[config.mk]
export PLATFORM = ihp-sg13g2
export DESIGN_NAME = store_rmw_ctrl
export DESIGN_NICKNAME = d
export VERILOG_FILES = /design/src/rtl/store_pkg.sv /design/src/rtl/store_lane_merge.sv /design/src/rtl/store_rmw_ctrl.sv
export SDC_FILE = /design/constraint.sdc
export NUM_CORES = 1
export LEC_CHECK = 0
export BUFFER_PORTS_ARGS = -buffer_cell sg13g2_buf_1
export CAP_MARGIN = 5
export CORE_UTILIZATION = 40
export DETAILED_ROUTE_END_ITERATION = 7
export PLACE_DENSITY_LB_ADDON = 0.1
export SYNTH_ARGS = -nofsm -noshare
export SYNTH_HDL_FRONTEND = slang
export SYNTH_SLANG_ARGS = --single-unit
[constraint.sdc]
create_clock -name clk -period 3.4 [get_ports clk]
set_clock_uncertainty 0.15 [all_clocks]
set_input_delay 0.51 -clock clk [delete_from_list [all_inputs] [get_ports clk]]
set_output_delay 0.51 -clock clk [all_outputs]
set_load 0.005 [all_outputs]
[src/rtl/store_pkg.sv]
// Shared constants and state encoding for the sub-word store read-modify-write sequencer.
package store_pkg;

  localparam logic [2:0] FN3_SB = 3'b000;
  localparam logic [2:0] FN3_SH = 3'b001;
  localparam logic [2:0] FN3_SW = 3'b010;

  localparam logic [6:0] OPCODE_STORE = 7'b0100011;

  typedef enum logic [2:0] {
    ST_IDLE = 3'd0,
    ST_RD   = 3'd1,
    ST_WAIT = 3'd2,
    ST_WR   = 3'd3,
    ST_RESP = 3'd4
  } state_t;

  // Unsupported width or a lane that straddles a word boundary.
  function automatic logic store_bad(input logic [2:0] fn3, input logic [1:0] lane);
    logic bad;
    bad = 1'b1;
    if (fn3 == FN3_SB) bad = 1'b0;
    else if (fn3 == FN3_SH) bad = lane[0];
    else if (fn3 == FN3_SW) bad = (lane != 2'b00);
    return bad;
  endfunction

endpackage

[src/rtl/store_lane_merge.sv]
// Combinational lane merge: places a byte/halfword/word of rs2 into the read word.
module store_lane_merge
  import store_pkg::*;
(
  input  logic [2:0]  fn3,
  input  logic [1:0]  lane,
  input  logic [31:0] rd_word,
  input  logic [31:0] wdata,
  output logic [31:0] merged
);

  always_comb begin
    merged = rd_word;
    case (fn3)
      FN3_SB:  merged[{lane, 3'b000} +: 8]     = wdata[7:0];
      FN3_SH:  merged[{lane[1], 4'b0000} +: 16] = wdata[15:0];
      FN3_SW:  merged = wdata;
      default: merged = rd_word;
    endcase
  end

endmodule

[src/rtl/store_rmw_ctrl.sv]
// Read-modify-write sequencer for sub-word stores to a word-wide data memory.
// Optional STORE_RMW_SW_FASTPATH_EN: aligned SW skips the read and writes directly.
//
// state   | meaning
// --------+---------------------------------------------------
// IDLE    | ready for a request; illegal requests go to RESP
// RD      | read strobe on mem_rd_en for the containing word
// WAIT    | waiting for mem_rd_valid, merge on arrival
// WR      | merged word on mem_wr_data with mem_wr_en
// RESP    | done pulse (with err for rejected requests)
module store_rmw_ctrl
  import store_pkg::*;
#(
  parameter int ADDR_W = 32,
  parameter int DATA_W = 32
) (
  input  logic              clk,
  input  logic              rst,
  input  logic              req_valid,
  output logic              req_ready,
  input  logic [ADDR_W-1:0] req_addr,
  input  logic [2:0]        req_fn3,
  input  logic [DATA_W-1:0] req_data,
  output logic              mem_rd_en,
  input  logic              mem_rd_valid,
  input  logic [DATA_W-1:0] mem_rd_data,
  output logic              mem_wr_en,
  output logic [ADDR_W-1:0] mem_addr,
  output logic [DATA_W-1:0] mem_wr_data,
  output logic              done,
  output logic              err
);

  state_t state, next_state;

  logic [1:0]        lane_q;
  logic [2:0]        fn3_q;
  logic [DATA_W-1:0] data_q;

  logic              accept;
  logic              bad;
  logic [2:0]        m_fn3;
  logic [1:0]        m_lane;
  logic [DATA_W-1:0] m_data;
  logic [DATA_W-1:0] merged;

  assign req_ready = (state == ST_IDLE);
  assign accept    = req_valid && req_ready;
  assign bad       = store_bad(req_fn3, req_addr[1:0]);

  // The write word is formed on the transition into WR; from IDLE only the
  // fast path can get there, so the unlatched request fields are used then.
  assign m_fn3  = (state == ST_IDLE) ? req_fn3       : fn3_q;
  assign m_lane = (state == ST_IDLE) ? req_addr[1:0] : lane_q;
  assign m_data = (state == ST_IDLE) ? req_data      : data_q;

  store_lane_merge u_merge (
    .fn3     (m_fn3),
    .lane    (m_lane),
    .rd_word (mem_rd_data),
    .wdata   (m_data),
    .merged  (merged)
  );

  always_ff @(posedge clk or posedge rst) begin
    if (rst) state <= ST_IDLE;
    else     state <= next_state;
  end

  always_comb begin
    next_state = state;
    case (state)
      ST_IDLE: begin
        if (accept) begin
          if (bad) next_state = ST_RESP;
`ifdef STORE_RMW_SW_FASTPATH_EN
          else if (req_fn3 == FN3_SW) next_state = ST_WR;
`endif
          else next_state = ST_RD;
        end
      end
      ST_RD:   next_state = ST_WAIT;
      ST_WAIT: if (mem_rd_valid) next_state = ST_WR;
      ST_WR:   next_state = ST_RESP;
      ST_RESP: next_state = ST_IDLE;
      default: next_state = ST_IDLE;
    endcase
  end

  // Strobes are registered from the next state so they line up with it.
  always_ff @(posedge clk or posedge rst) begin
    if (rst) begin
      lane_q      <= '0;
      fn3_q       <= '0;
      data_q      <= '0;
      mem_rd_en   <= 1'b0;
      mem_wr_en   <= 1'b0;
      mem_addr    <= '0;
      mem_wr_data <= '0;
      done        <= 1'b0;
      err         <= 1'b0;
    end else begin
      if (accept) begin
        lane_q <= req_addr[1:0];
        fn3_q  <= req_fn3;
        data_q <= req_data;
        if (!bad) mem_addr <= {req_addr[ADDR_W-1:2], 2'b00};
      end
      mem_rd_en   <= (next_state == ST_RD);
      mem_wr_en   <= (next_state == ST_WR);
      mem_wr_data <= (next_state == ST_WR) ? merged : '0;
      done        <= (next_state == ST_RESP);
      err         <= accept && bad;
    end
  end

endmodule

[ihp-sg13g2_excerpts/config.mk]
# Some lines of ihp-sg13g2/config.mk
# A value set with ?= is a default, which the design's own settings replace.
export DONT_USE_CELLS += \
sg13g2_lgcp_1 \
sg13g2_sighold \
sg13g2_slgcp_1 \
sg13g2_dfrbp_2
export IO_PLACER_V ?= Metal2
export IO_PLACER_H ?= Metal3
export MIN_ROUTING_LAYER    ?= Metal2
export MAX_ROUTING_LAYER    ?= Metal5
[ihp-sg13g2_excerpts/tech.lef]
# Some lines of ihp-sg13g2/lef/sg13g2_tech.lef
LAYER Metal2
  TYPE ROUTING ;
  DIRECTION VERTICAL ;
  PITCH 0.48 ;
  WIDTH 0.20 ;
END Metal2
LAYER Metal3
  TYPE ROUTING ;
  DIRECTION HORIZONTAL ;
  PITCH 0.42 ;
  WIDTH 0.20 ;
END Metal3
LAYER Metal4
  TYPE ROUTING ;
  DIRECTION VERTICAL ;
  PITCH 0.48 ;
  WIDTH 0.20 ;
END Metal4
LAYER Metal5
  TYPE ROUTING ;
  DIRECTION HORIZONTAL ;
  PITCH 0.42 ;
  WIDTH 0.20 ;
END Metal5
# Some lines of ihp-sg13g2/lef/sg13g2_stdcell.lef
SITE CoreSite
  CLASS CORE ;
  SIZE 0.48 BY 3.78 ;
END CoreSite
[ihp-sg13g2_excerpts/setRC.tcl]
# Some lines of ihp-sg13g2/setRC.tcl
# kohm/um and pF/um, for estimates until the routed wires are extracted.
set_layer_rc -layer Metal2 -resistance 2.53519E-03 -capacitance 1.69121E-04
set_layer_rc -layer Metal3 -resistance 1.54329E-03 -capacitance 1.82832E-04
set_layer_rc -layer Metal4 -resistance 6.31424E-04 -capacitance 1.66454E-04
set_layer_rc -layer Metal5 -resistance 6.84051E-04 -capacitance 8.57431E-05
set_wire_rc -signal -resistance 2.07259E-03 -capacitance 1.73072E-04
set_wire_rc -clock -resistance 2.48603E-03 -capacitance 1.44812E-04
[ihp-sg13g2_excerpts/cells.lib]
/* Excerpt of the cell library that the flow read, with its values unchanged. Cells: for some kinds
   of gate, the type with the most instances after synthesis (run 1). It also covers part of the
   worst setup path after synthesis (run 1). Delay tables are given for some arcs of that path. The
   other tables are samples, cut to their first index points. Other cells, attributes and tables are
   omitted. */
/* ihp-sg13g2/lib/sg13g2_stdcell_typ_1p20V_25C.lib */
library (sg13g2_stdcell_typ_1p20V_25C) {
  delay_model : table_lookup;
  capacitive_load_unit (1,pf);
  leakage_power_unit : "1pW";
  time_unit : "1ns";
  voltage_unit : "1V";
  input_threshold_pct_fall : 50;
  input_threshold_pct_rise : 50;
  nom_temperature : 25;
  nom_voltage : 1.2;
  output_threshold_pct_fall : 50;
  output_threshold_pct_rise : 50;
  slew_lower_threshold_pct_fall : 20;
  slew_lower_threshold_pct_rise : 20;
  slew_upper_threshold_pct_fall : 80;
  slew_upper_threshold_pct_rise : 80;
  operating_conditions (sg13g2_stdcell_typ_1p20V_25C) {
    process : 1;
    temperature : 25;
    voltage : 1.2;
  }
  lu_table_template (TIMING_DELAY_7x7ds1) {
    variable_1 : input_net_transition;
    variable_2 : total_output_net_capacitance;
  }
  power_lut_template (passive_POWER_7x1ds1) {
    variable_1 : input_transition_time;
  }
  cell (sg13g2_a21oi_1) {
    area : 9.072;
    pin (Y) {
      direction : "output";
      function : "!((A1*A2)+B1)";
      max_capacitance : 0.3;
      timing () {
        related_pin : "A1";
        timing_sense : negative_unate;
        timing_type : combinational;
        cell_rise (TIMING_DELAY_7x7ds1) {
          index_1 ("0.0186, 0.0966, 0.174, 0.3294, 0.6408, 1.263, 2.5074");
          index_2 ("0.001, 0.0234, 0.039, 0.0648, 0.108, 0.18, 0.3");
          values ( \
            "0.0469102, 0.178703, 0.268736, 0.417645, 0.666346, 1.08112, 1.77306", \
            "0.0726478, 0.211162, 0.301619, 0.450773, 0.700058, 1.11469, 1.80719", \
            "0.0867366, 0.238452, 0.33006, 0.479457, 0.728737, 1.14493, 1.8359", \
            "0.104241, 0.286579, 0.384197, 0.536899, 0.787412, 1.20277, 1.8944", \
            "0.123357, 0.362764, 0.476565, 0.644055, 0.90416, 1.32262, 2.015", \
            "0.142695, 0.469674, 0.613915, 0.814119, 1.10644, 1.5496, 2.25152", \
            "0.167298, 0.610371, 0.806202, 1.06678, 1.42268, 1.93598, 2.69387" \
          );
        }
      }
    }
    pin (A1) {
      direction : "input";
      capacitance : 0.00301392;
    }
    pin (A2) {
      direction : "input";
      capacitance : 0.00304949;
    }
    pin (B1) {
      direction : "input";
      capacitance : 0.00287829;
    }
  }
  cell (sg13g2_and4_1) {
    area : 14.5152;
    pin (X) {
      direction : "output";
      function : "(A*B*C*D)";
      max_capacitance : 0.3;
      timing () {
        related_pin : "C";
        timing_sense : positive_unate;
        timing_type : combinational;
        cell_rise (TIMING_DELAY_7x7ds1) {
          index_1 ("0.0186, 0.0966, 0.174, 0.3294, 0.6408, 1.263, 2.5074");
          index_2 ("0.001, 0.0234, 0.039, 0.0648, 0.108, 0.18, 0.3");
          values ( \
            "0.135677, 0.218892, 0.264012, 0.336482, 0.456441, 0.65585, 0.988265", \
            "0.163985, 0.247489, 0.292928, 0.36531, 0.48539, 0.684994, 1.01794", \
            "0.185561, 0.270213, 0.315775, 0.388469, 0.508559, 0.708161, 1.04128", \
            "0.219531, 0.307341, 0.353256, 0.42628, 0.546785, 0.74646, 1.07889", \
            "0.270197, 0.363509, 0.410133, 0.483019, 0.603446, 0.803371, 1.13614", \
            "0.337828, 0.445484, 0.495133, 0.56716, 0.688023, 0.887675, 1.21953", \
            "0.431613, 0.562597, 0.6174, 0.694354, 0.817206, 1.01706, 1.35046" \
          );
        }
      }
    }
    pin (A) {
      direction : "input";
      capacitance : 0.00236977;
    }
    pin (B) {
      direction : "input";
      capacitance : 0.00249579;
    }
    pin (C) {
      direction : "input";
      capacitance : 0.00249119;
    }
    pin (D) {
      direction : "input";
      capacitance : 0.00249915;
    }
  }
  cell (sg13g2_buf_2) {
    area : 9.072;
    pin (X) {
      direction : "output";
      function : "A";
      max_capacitance : 0.6;
      timing () {
        related_pin : "A";
        timing_sense : positive_unate;
        timing_type : combinational;
        cell_rise (TIMING_DELAY_7x7ds1) {
          index_1 ("0.0186, 0.0966, 0.174, 0.3294, 0.6408, 1.263, 2.5074");
          index_2 ("0.001, 0.0468, 0.078, 0.1296, 0.216, 0.36, 0.6");
          values ( \
            "0.0560683, 0.126202, 0.169967, 0.241918, 0.362315, 0.562233, 0.895548", \
            "0.0935084, 0.164723, 0.20844, 0.280341, 0.400506, 0.601202, 0.934418", \
            "0.117733, 0.190429, 0.234213, 0.306203, 0.42641, 0.626761, 0.960431", \
            "0.152792, 0.229717, 0.272788, 0.344359, 0.46425, 0.664215, 0.997503", \
            "0.200937, 0.287749, 0.330368, 0.401223, 0.520785, 0.719891, 1.05289", \
            "0.26609, 0.368462, 0.411913, 0.48229, 0.601108, 0.800279, 1.13212", \
            "0.354724, 0.48041, 0.528316, 0.600564, 0.719995, 0.917843, 1.24889" \
          );
        }
      }
    }
    pin (A) {
      direction : "input";
      capacitance : 0.00261926;
    }
  }
  cell (sg13g2_dfrbpq_1) {
    area : 48.9888;
    cell_leakage_power : 510.516;
    pin (Q) {
      direction : "output";
      function : "IQ";
      max_capacitance : 0.3;
    }
    pin (CLK) {
      direction : "input";
      capacitance : 0.00276968;
      internal_power () {
        rise_power (passive_POWER_7x1ds1) {
          index_1 ("0.0186, 0.0966, 0.174");
          values ( \
            "0.0110468, 0.0106605, 0.0106869" \
          );
        }
      }
    }
    pin (D) {
      direction : "input";
      capacitance : 0.00141962;
    }
    pin (RESET_B) {
      direction : "input";
      capacitance : 0.00508666;
    }
    ff (IQ,IQN) {
      clear : "RESET_B'";
      clocked_on : "CLK";
      next_state : "D";
    }
  }
  cell (sg13g2_mux2_1) {
    area : 18.144;
    cell_leakage_power : 246.339;
    pin (X) {
      direction : "output";
      function : "(!S*A0)+(S*A1)";
      max_capacitance : 0.3;
    }
    pin (A0) {
      direction : "input";
      capacitance : 0.00278055;
    }
    pin (A1) {
      direction : "input";
      capacitance : 0.00288461;
    }
    pin (S) {
      direction : "input";
      capacitance : 0.00505031;
    }
  }
  cell (sg13g2_nand2_1) {
    area : 7.2576;
    cell_leakage_power : 81.2456;
    pin (Y) {
      direction : "output";
      function : "!(A*B)";
      max_capacitance : 0.3;
    }
    pin (A) {
      direction : "input";
      capacitance : 0.00288593;
    }
    pin (B) {
      direction : "input";
      capacitance : 0.00297812;
    }
  }
  cell (sg13g2_o21ai_1) {
    area : 9.072;
    cell_leakage_power : 126.64;
    pin (Y) {
      direction : "output";
      function : "!((A1+A2)*B1)";
      max_capacitance : 0.3;
    }
    pin (A1) {
      direction : "input";
      capacitance : 0.00337155;
    }
    pin (A2) {
      direction : "input";
      capacitance : 0.0033406;
    }
    pin (B1) {
      direction : "input";
      capacitance : 0.00320963;
    }
  }
}
[Cells and area after synthesis (run 1), for the excerpt's cell types]
Instances and area
  dfrbpq_1: count 105, area of all instances 5143.8 um^2
  mux2_1: count 64, area of all instances 1161.2 um^2
  nand2_1: count 32, area of all instances 232.2 um^2
  o21ai_1: count 24, area of all instances 217.7 um^2
  a21oi_1: count 21, area of all instances 190.5 um^2
  buf_2: count 6, area of all instances 54.4 um^2
  and4_1: count 1, area of all instances 14.5 um^2
  other types (24): count 131, area of all instances 1445.4 um^2
  all cells: count 384, area of all instances 8459.9 um^2

[Slew, load and delay along the worst setup path after synthesis (run 1)]
OpenSTA, ideal clock, no wires.
Start of the path
  path kind: input port to flip-flop
  input arrival: 0.5100 ns
Arc by arc
  nor4_2: pins D to Y, edge in and out fall to rise, input transition 0.0000 ns, load capacitance 0.0060 pF, cell delay 0.0865 ns
  buf_2: pins A to X, edge in and out rise to rise, input transition 0.1166 ns, load capacitance 0.0261 pF, cell delay 0.1391 ns
  and4_1: pins C to X, edge in and out rise to rise, input transition 0.0664 ns, load capacitance 0.0039 pF, cell delay 0.1637 ns
  buf_4: pins A to X, edge in and out rise to rise, input transition 0.0425 ns, load capacitance 0.0277 pF, cell delay 0.1056 ns
  o21ai_1: pins A2 to Y, edge in and out rise to fall, input transition 0.0453 ns, load capacitance 0.0030 pF, cell delay 0.0562 ns
  a21oi_1: pins A1 to Y, edge in and out fall to rise, input transition 0.0703 ns, load capacitance 0.0027 pF, cell delay 0.0743 ns
  a21o_1: pins B1 to X, edge in and out rise to rise, input transition 0.0620 ns, load capacitance 0.0014 pF, cell delay 0.0731 ns
End of the path
  arrival: 1.2084 ns
  data required time: 3.1323 ns
  slack: 1.9239 ns

==> metrics.md, run 1 <==
| Metric | Value |
|---|---|
| Ant. Diodes | `0` |
| Die W | `180 µm` |
| Hold Crit Class | `reg2reg` |
| Depth of the worst register-to-register path | `7` |
| Startpoint Class | `flip-flop` |
| Power per cell area | `429 nW/µm²` |
| Metal3 wire length | `9160 µm` |
| Crit-path slowest cell | `or3_2` |
| Setup TNS | `0 ns` |
| First-pass GRT wire length | `28100 µm` |
| Vias in the first global route | `3882` |
| Post-DRT Antenna Nets | `0` |
| Drt pass-1 iters | `4` |
| CP Buf/Inv Count | `3` |
| WL Metal2 | `9340 µm` |
| Post-Syn Instances | `384` |
| Final period util | `52.2%` |
| Die area | `32600 µm²` |
| Worst-Skew Late Latency | `0.29 ns` |
| Failing checks | `max-fanout violations` |
| CTS resizes | `0` |
| Port Buffers | `169` |
| Max-fanout violation count | `1` |
| Cells along the critical path | `or3_2 -> inv_4 -> buf_1 -> buf_1` |
| Fin Hold WS | `0.158 ns` |
| TritonCTS clock tree | `done` |
| Num Clock Sinks | `105` |
| Routed WL | `18700 µm` |
| Crit path top cell by count | `buf_1` |
| Main area contributors after synthesis | `dfrbpq_1, mux2_1, nand2_1, o21ai_1, a21o_1` |
| Number of remaining DRC errors | `0` |
| FF+latch count, synth | `105` |
| Worst-path clk slew | `0.03 ns` |
| Layout cell share with drive strength beyond 1 | `4.56%` |
| Worst Max-Slew Pin Slew | `0.518 ns` |
| WHS Path Cells | `2` |
| Slew headroom | `79.4%` |
| Worst setup EP type | `primary output` |
| Total CTS buffers | `17` |
| Unrepaired setup endpoints after global routing | `false` |
| Clock Path Buffers | `2` |
| Post-DP HPWL | `15300 µm` |
| CP max stage delay | `0.25 ns` |
| Cell row count | `38` |
| Outcome | `finished, violations left` |
| Max_cap viols | `0` |
| Yosys warning total | `1` |
| Distinct cell type count of the synthesized netlist | `31` |
| Worst IR drop on VDD | `0.00760 V` |
| Vias per inst | `5.91` |
| Initial antenna violation count | `0` |
| Wirelength per Cell | `31.5 µm` |
| Total gr overflow | `0` |
| Most common cell in the netlist | `dfrbpq_1` |
| CTS Hold Bufs | `0` |
| Detailed Route Iter0 Violations | `149` |
| Tap Cells | `0` |
| Crit Path Class | `reg2out` |
| Fmax | `0.563 GHz` |
| Syn_area_per_cell | `22.0 µm²` |
| Critical path's top delay family | `buffers and inverters` |
| Minimum clock period | `1.78 ns` |
| GRT Total Usage | `7.82%` |
| GP Congestion | `0.552` |
| Post-synthesis sequential area ratio | `60.8%` |
| Root buffer cell | `buf_8` |
| Critical path arrival | `1.12 ns` |
| Io pins | `172` |
| Core region area | `20800 µm²` |
| Fin nets | `690` |
| Synth Flop Type | `dfrbpq_1` |
| Post-CTS Setup Inserts | `0` |
| CTS H-tree depth | `4` |
| Fill cells | `1164` |
| Initial core utilization | `40.6%` |
| Vias | `3496` |
| Synth area leader | `dfrbpq_1` |
| Post-synth top cells | `dfrbpq_1, mux2_1, nand2_1, o21ai_1, a21oi_1` |
| Metal4 routed WL | `174 µm` |
| Post-synthesis cell area | `8460 µm²` |
| Critical Path RT | `2.74 ns` |
| Crit-path max FO | `8` |
| Leakage | `0.711 µW` |
| Die H | `180 µm` |
| Top sig layer | `Metal4` |
| Syn-to-layout area delta | `23.7%` |
| CP Depth | `4` |
| Top-area cell type share of the netlist area | `60.8%` |
| Largest net degree at the start of global routing | `17` |
| Fin. max-slew vios | `0` |
| # setup viols final | `0` |
| Final hold violation count | `0` |
cell type report:
class | instances | area, µm² | share of cell area, %
multi-input combinational | 238 | 2930 | 28.0
clock inverter | 7 | 38.1 | 0.364
sequential | 105 | 5140 | 49.2
timing repair buffer | 204 | 1480 | 14.2
inverter | 19 | 109 | 1.04
clock buffer | 17 | 749 | 7.16
tie | 2 | 14.5 | 0.139
placed cells by master, fill, tap and decap left out, types with 2 or more instances in the layout:
cell        n
nor2_1      8
nand2_2     2
tielo       2
inv_1      25
nor2b_1     6
buf_1     204
and3_1      9
a221oi_1    9
a22oi_1    18
nand4_1     2
o21ai_1    24
buf_16     16
a21oi_1    21
a21o_1     16
nand2b_1   14
nor4_2      4
mux2_1     64
dfrbpq_1  105
nand2_1    32
worst reg2reg max path, stage by stage (launching register included):
cell,delay [ns]
dfrbpq_1,0.23
or3_2,0.25
inv_4,0.07
nand2_2,0.13
nor2b_1,0.10
buf_1,0.22
buf_1,0.26
mux2_1,0.21
path summary, 6_finish.rpt:
kind | startpoint | to | slack, ns
setup / recovery | state[0] | req_ready | 1.62
hold / removal | fn3_q[0] | fn3_q[0] | 0.16
setup reg to reg | state[0] | mem_addr[25] | 1.66
hold reg to reg | fn3_q[0] | fn3_q[0] | 0.16
max in group asynchronous | rst | data_q[14] | 1.95
min in group asynchronous | rst | mem_wr_data[29] | 0.38
logic make-up (layout without fill, tap and decap cells):
kind of cell / Yosys count / in the layout / share of synthesized area (%)
other: 1 / 2 / 0.0858
and+or+nand+nor: 84 / 84 / 9.44
DFF: 105 / 105 / 60.8
buffers and inverters: 40 / 247 / 4.53
muxes: 64 / 64 / 13.7
AOI/OAI and AO/OA: 89 / 89 / 11.3
xor gates and xnor gates: 1 / 1 / 0.172
state kept, by name, summed over array words and instances, names as in the netlist:
signal       cells
data_q          32
done             1
err              1
fn3_q            3
lane_q           2
mem_addr        30
mem_rd_en        1
mem_wr_data     32
mem_wr_en        1
state            2
through the flow:
step | instance area, µm² | total power [µW] | utilization, % | std cells | setup WS, ns
floorplan | 8470 | 3140 | - | 385 | 0.727
finish | 10500 | 4490 | 50.2 | 592 | 1.62
global route | 10500 | 4710 | 50.2 | 592 | 1.51
global placement | 9670 | 3440 | 46.5 | 568 | 1.39
CTS | 10500 | 4530 | 50.2 | 592 | 1.60
detailed placement | 9670 | 3460 | 46.5 | 568 | 1.35
metal layers:
| metal | vias to the layer above | global-route usage, % |
|---|---|---|
| Metal1 | 1852 | - |
| Metal2 | 1607 | 18.1 |
| Metal3 | 37 | 13.6 |
| Metal4 | 0 | 0 |
| Metal5 | - | 0 |
power breakdown:
group	internal (µW)	switching, µW
registers	2330	216
clock network	710	351
logic	472	410
total	3510	977
Power figures use the tool's default switching activity.
==> run 2, diff against run 1 <==
--- a/config.mk
+++ b/config.mk
@@ -5,6 +5,7 @@
 export SDC_FILE = /design/constraint.sdc
 export NUM_CORES = 1
 export LEC_CHECK = 0
+export ABC_AREA = 1
 export BUFFER_PORTS_ARGS = -buffer_cell sg13g2_buf_1
 export CAP_MARGIN = 5
 export CORE_UTILIZATION = 40
==> constraint.sdc (replaced) <==
create_clock -name clk -period 1.7 [get_ports clk]
set_clock_uncertainty 0.15 [all_clocks]
set_input_delay 0.255 -clock clk [delete_from_list [all_inputs] [get_ports clk]]
set_output_delay 0.255 -clock clk [all_outputs]
set_load 0.005 [all_outputs]
==> metrics.md, run 2 <==
| Metric | Value |
|---|---|
| Outcome | `finished, violations left` |
| Failing checks | `max-fanout violations` |
| Post-DP HPWL | `18300 µm (+19%)` |
| Vias | `4930 (+41%)` |
| Most common cell in the netlist | `nand2_1` |
| Most common cell after layout, fill and taps aside | `buf_1` |
| Top-area cell type share of the netlist area | `54.0% (-6.8 points)` |
| Post-DRT Antenna Nets | `0 (unchanged)` |
| Flop pwr share | `44.9% (-12 points)` |
| Slew headroom | `88.0% (+8.6 points)` |
| Ant. Diodes | `0 (unchanged)` |
| Placed cells | `821 (+45%)` |
| Final period util | `93.3%` |
| Critical path arrival | `1.61 ns (+0.49 ns)` |
| # setup viols final | `0 (unchanged)` |
| Post-Syn Instances | `599 (+56%)` |
| Post-synthesis cell area | `9520 µm² (+13%)` |
| Total CTS buffers | `17 (unchanged)` |
| Initial antenna violation count | `0 (unchanged)` |
| Vias in the first global route | `5052 (+30%)` |
| Fmax | `0.630 GHz` |
| Largest regs | `data_q x32, mem_wr_data x32, mem_addr x30` |
| Most frequent cells in the layout | `buf_1, nand2_1, dfrbpq_1` |
| Int Pwr | `7740 µW (+120%)` |
| Port Buffers | `169 (unchanged)` |
| Initial core utilization | `41.0% (+0.35 points)` |
| Minimum clock period | `1.59 ns` |
| Multi-input gate area | `3800 µm² (+30%)` |
| Startpoint Class | `flip-flop` |
| Vias per inst | `5.40 (-8.6%)` |
| FF+latch count, synth | `105 (unchanged)` |
| Die area | `35800 µm² (+10%)` |
| Fin util | `56.0% (+5.8 points)` |
| Crit Path Class | `reg2reg` |
| Post-synthesis sequential area ratio | `54.0% (-6.8 points)` |
| Worst-Skew Late Latency | `0.30 ns (about the same)` |
| Sw Pwr | `3340 µW (+240%)` |
| Layout cell share with drive strength beyond 1 | `9.97% (+5.4 points)` |
| Worst-path clk slew | `0.03 ns (about the same)` |
| Max_cap viols | `0 (unchanged)` |
| Gate power share | `35.8% (+16 points)` |
| Syn_area_per_cell | `15.9 µm² (-28%)` |
| Drt pass-1 iters | `4 (unchanged)` |
| Synth area leader | `dfrbpq_1` |
| Die W | `189 µm (+4.9%)` |
| GP Congestion | `0.552 (about the same)` |
| Crit-path max FO | `8 (unchanged)` |
| Number of remaining DRC errors | `0 (unchanged)` |
| Largest net degree at the start of global routing | `17 (unchanged)` |
| Syn-to-layout area delta | `36.7%` |
| CTS H-tree depth | `4 (unchanged)` |
| Final hold violation count | `0 (unchanged)` |
| Worst Max-Slew Pin Slew | `0.302 ns (-0.216 ns)` |
| Tap Cells | `0 (unchanged)` |
| Leakage | `0.727 µW (+2.3%)` |
| Critical Path RT | `1.72 ns (-1.02 ns)` |
| Clock Path Buffers | `2 (unchanged)` |
| Num Clock Sinks | `105 (unchanged)` |
| Post-synth top cells | `nand2_1, dfrbpq_1, o21ai_1, nor2_1, inv_1` |
| Io pins | `172 (unchanged)` |
| TritonCTS clock tree | `done` |
| Worst IR drop on VDD | `0.0262 V (+240%)` |
| Register area | `5150 µm² (+0.11%)` |
| Fin nets | `1011 (+47%)` |
| Setup TNS | `0 ns (unchanged)` |
| Core region area | `23200 µm² (+12%)` |
| Worst setup EP type | `flip-flop` |
| Overall power | `11100 µW (+150%)` |
| Distinct cell type count of the synthesized netlist | `23 (-26%)` |
| Clock Power Share | `19.2% (-4.5 points)` |
| Final non-filler cell total | `913 (+54%)` |
| Detailed Route Iter0 Violations | `180 (+21%)` |
| Max-fanout violation count | `1 (unchanged)` |
| Synth Flop Type | `dfrbpq_1` |
| Root buffer cell | `buf_8` |
| Wirelength per Cell | `25.1 µm (-20%)` |
| Yosys warning total | `1 (unchanged)` |
| Die H | `189 µm (+4.9%)` |
| GRT Total Usage | `8.46% (+0.65 points)` |
| Unrepaired setup endpoints after global routing | `true` |
| First-pass GRT wire length | `34300 µm (+22%)` |
| Fin. max-slew vios | `0 (unchanged)` |
| Sw Share | `30.1% (+8.3 points)` |
| Main area contributors after synthesis | `dfrbpq_1, nand2_1, o21ai_1, mux2_1, nor2_1` |
| Routed WL | `22900 µm (+23%)` |
| Total gr overflow | `0 (unchanged)` |
| Power per cell area | `851 nW/µm² (+99%)` |
| Cell row count | `40 (+5.3%)` |
| Hold Crit Class | `in2reg` |
| Fill cells | `1283 (+10%)` |
## run 2: changes by cell type after synthesis, moves of 9 or more
cell	before	now
nand2_1	32	154
nor2_1	8	61
o21ai_1	24	75
mux2_1	64	30
inv_1	18	46
a22oi_1	18	0
a21o_1	16	0
buf_1	6	21
nor2_2	0	12
nor3_2	0	10
a221oi_1	9	0
## run 2: repair_timing
item                       CTS  global route
setup endpoints to repair    1            33
resized for setup            0            17
hold endpoints to repair    54             2
setup buffers                1            11
hold buffers                54             2
pin swaps                    1             7
## run 2: worst paths after layout
check                             startpoint               to  slack, ns  cells after the start
worst max-delay path                state[1]  mem_wr_data[15]       0.11                     14
worst max register to register      state[1]  mem_wr_data[15]       0.11                     14
worst min register to register    data_q[30]       data_q[30]       0.14                      2
min in group asynchronous                rst       data_q[31]       0.20                      3
max in group asynchronous                rst        data_q[6]       0.84                      4
worst min-delay path            req_data[17]       data_q[17]       0.02                      3
## run 2: final cells by class
| type | count | area share, % |
|---|---|---|
| Multi-Input combinational cell | 414 | 29.2 |
| Clock inverter | 7 | 0.293 |
| Timing Repair Buffer | 319 | 22.8 |
| Inverter | 49 | 2.20 |
| Clock buffer | 17 | 5.76 |
| Sequential cell | 105 | 39.6 |
| Tie cell | 2 | 0.112 |
## run 2: layer usage
| layer | wire (µm) | share of wire, % | vias to the layer above | global-route usage (%) |
|---|---|---|---|---|
| Metal5 | 0 | 0 | - | 0 |
| Metal4 | 574 | 2.5 | 0 | 0 |
| Metal3 | 10600 | 46 | 80 | 14.0 |
| Metal2 | 11700 | 51 | 2225 | 20.5 |
| Metal1 | - | - | 2625 | - |
## run 2: cell families (layout without fill, tap and decap cells)
kind of cell,count (synthesis),count (layout),synth area share (%)
compound gates,101,101,9.63
simple gates,283,283,24.4
mux,30,30,5.72
buf+inv,79,392,6.16
other cells,1,2,0.0762
flops,105,105,54.0
## run 2: power by group through the flow
stage / Clock (µW) / Combinational, µW / Sequential (µW)
finish: 2130 / 3970 / 4970
global route: 2260 / 4440 / 5040
CTS: 2170 / 3750 / 4970
detailed placement: 0 / 3630 / 5000
global placement: 0 / 3580 / 4970
floorplan: 0 / 2460 / 4960
## run 2: worst max-delay path: stages (launching register included)
cell and delay, ns:
dfrbpq_2 0.21, nor2_2 0.10, nand2_2 0.11, buf_8 0.10
nand2_1 0.04, nand2_1 0.06, nor2_2 0.09, buf_1 0.10
nand2_2 0.08, nor3_2 0.12, buf_8 0.11, nand2_1 0.06
nand2_2 0.05, nor2_1 0.04, nor2_2 0.05
## run 2: per-stage QoR
step                      hold WS [ns]  area (µm²)  setup WS (ns)
after floorplan                  0.118        9530          0.168
after global placement           0.129       11100         0.0929
after detailed placement         0.131       11100         0.0488
after CTS                      0.00120       12800         0.0444
after global routing           0.00393       13000       -0.00629
final                           0.0157       13000          0.114
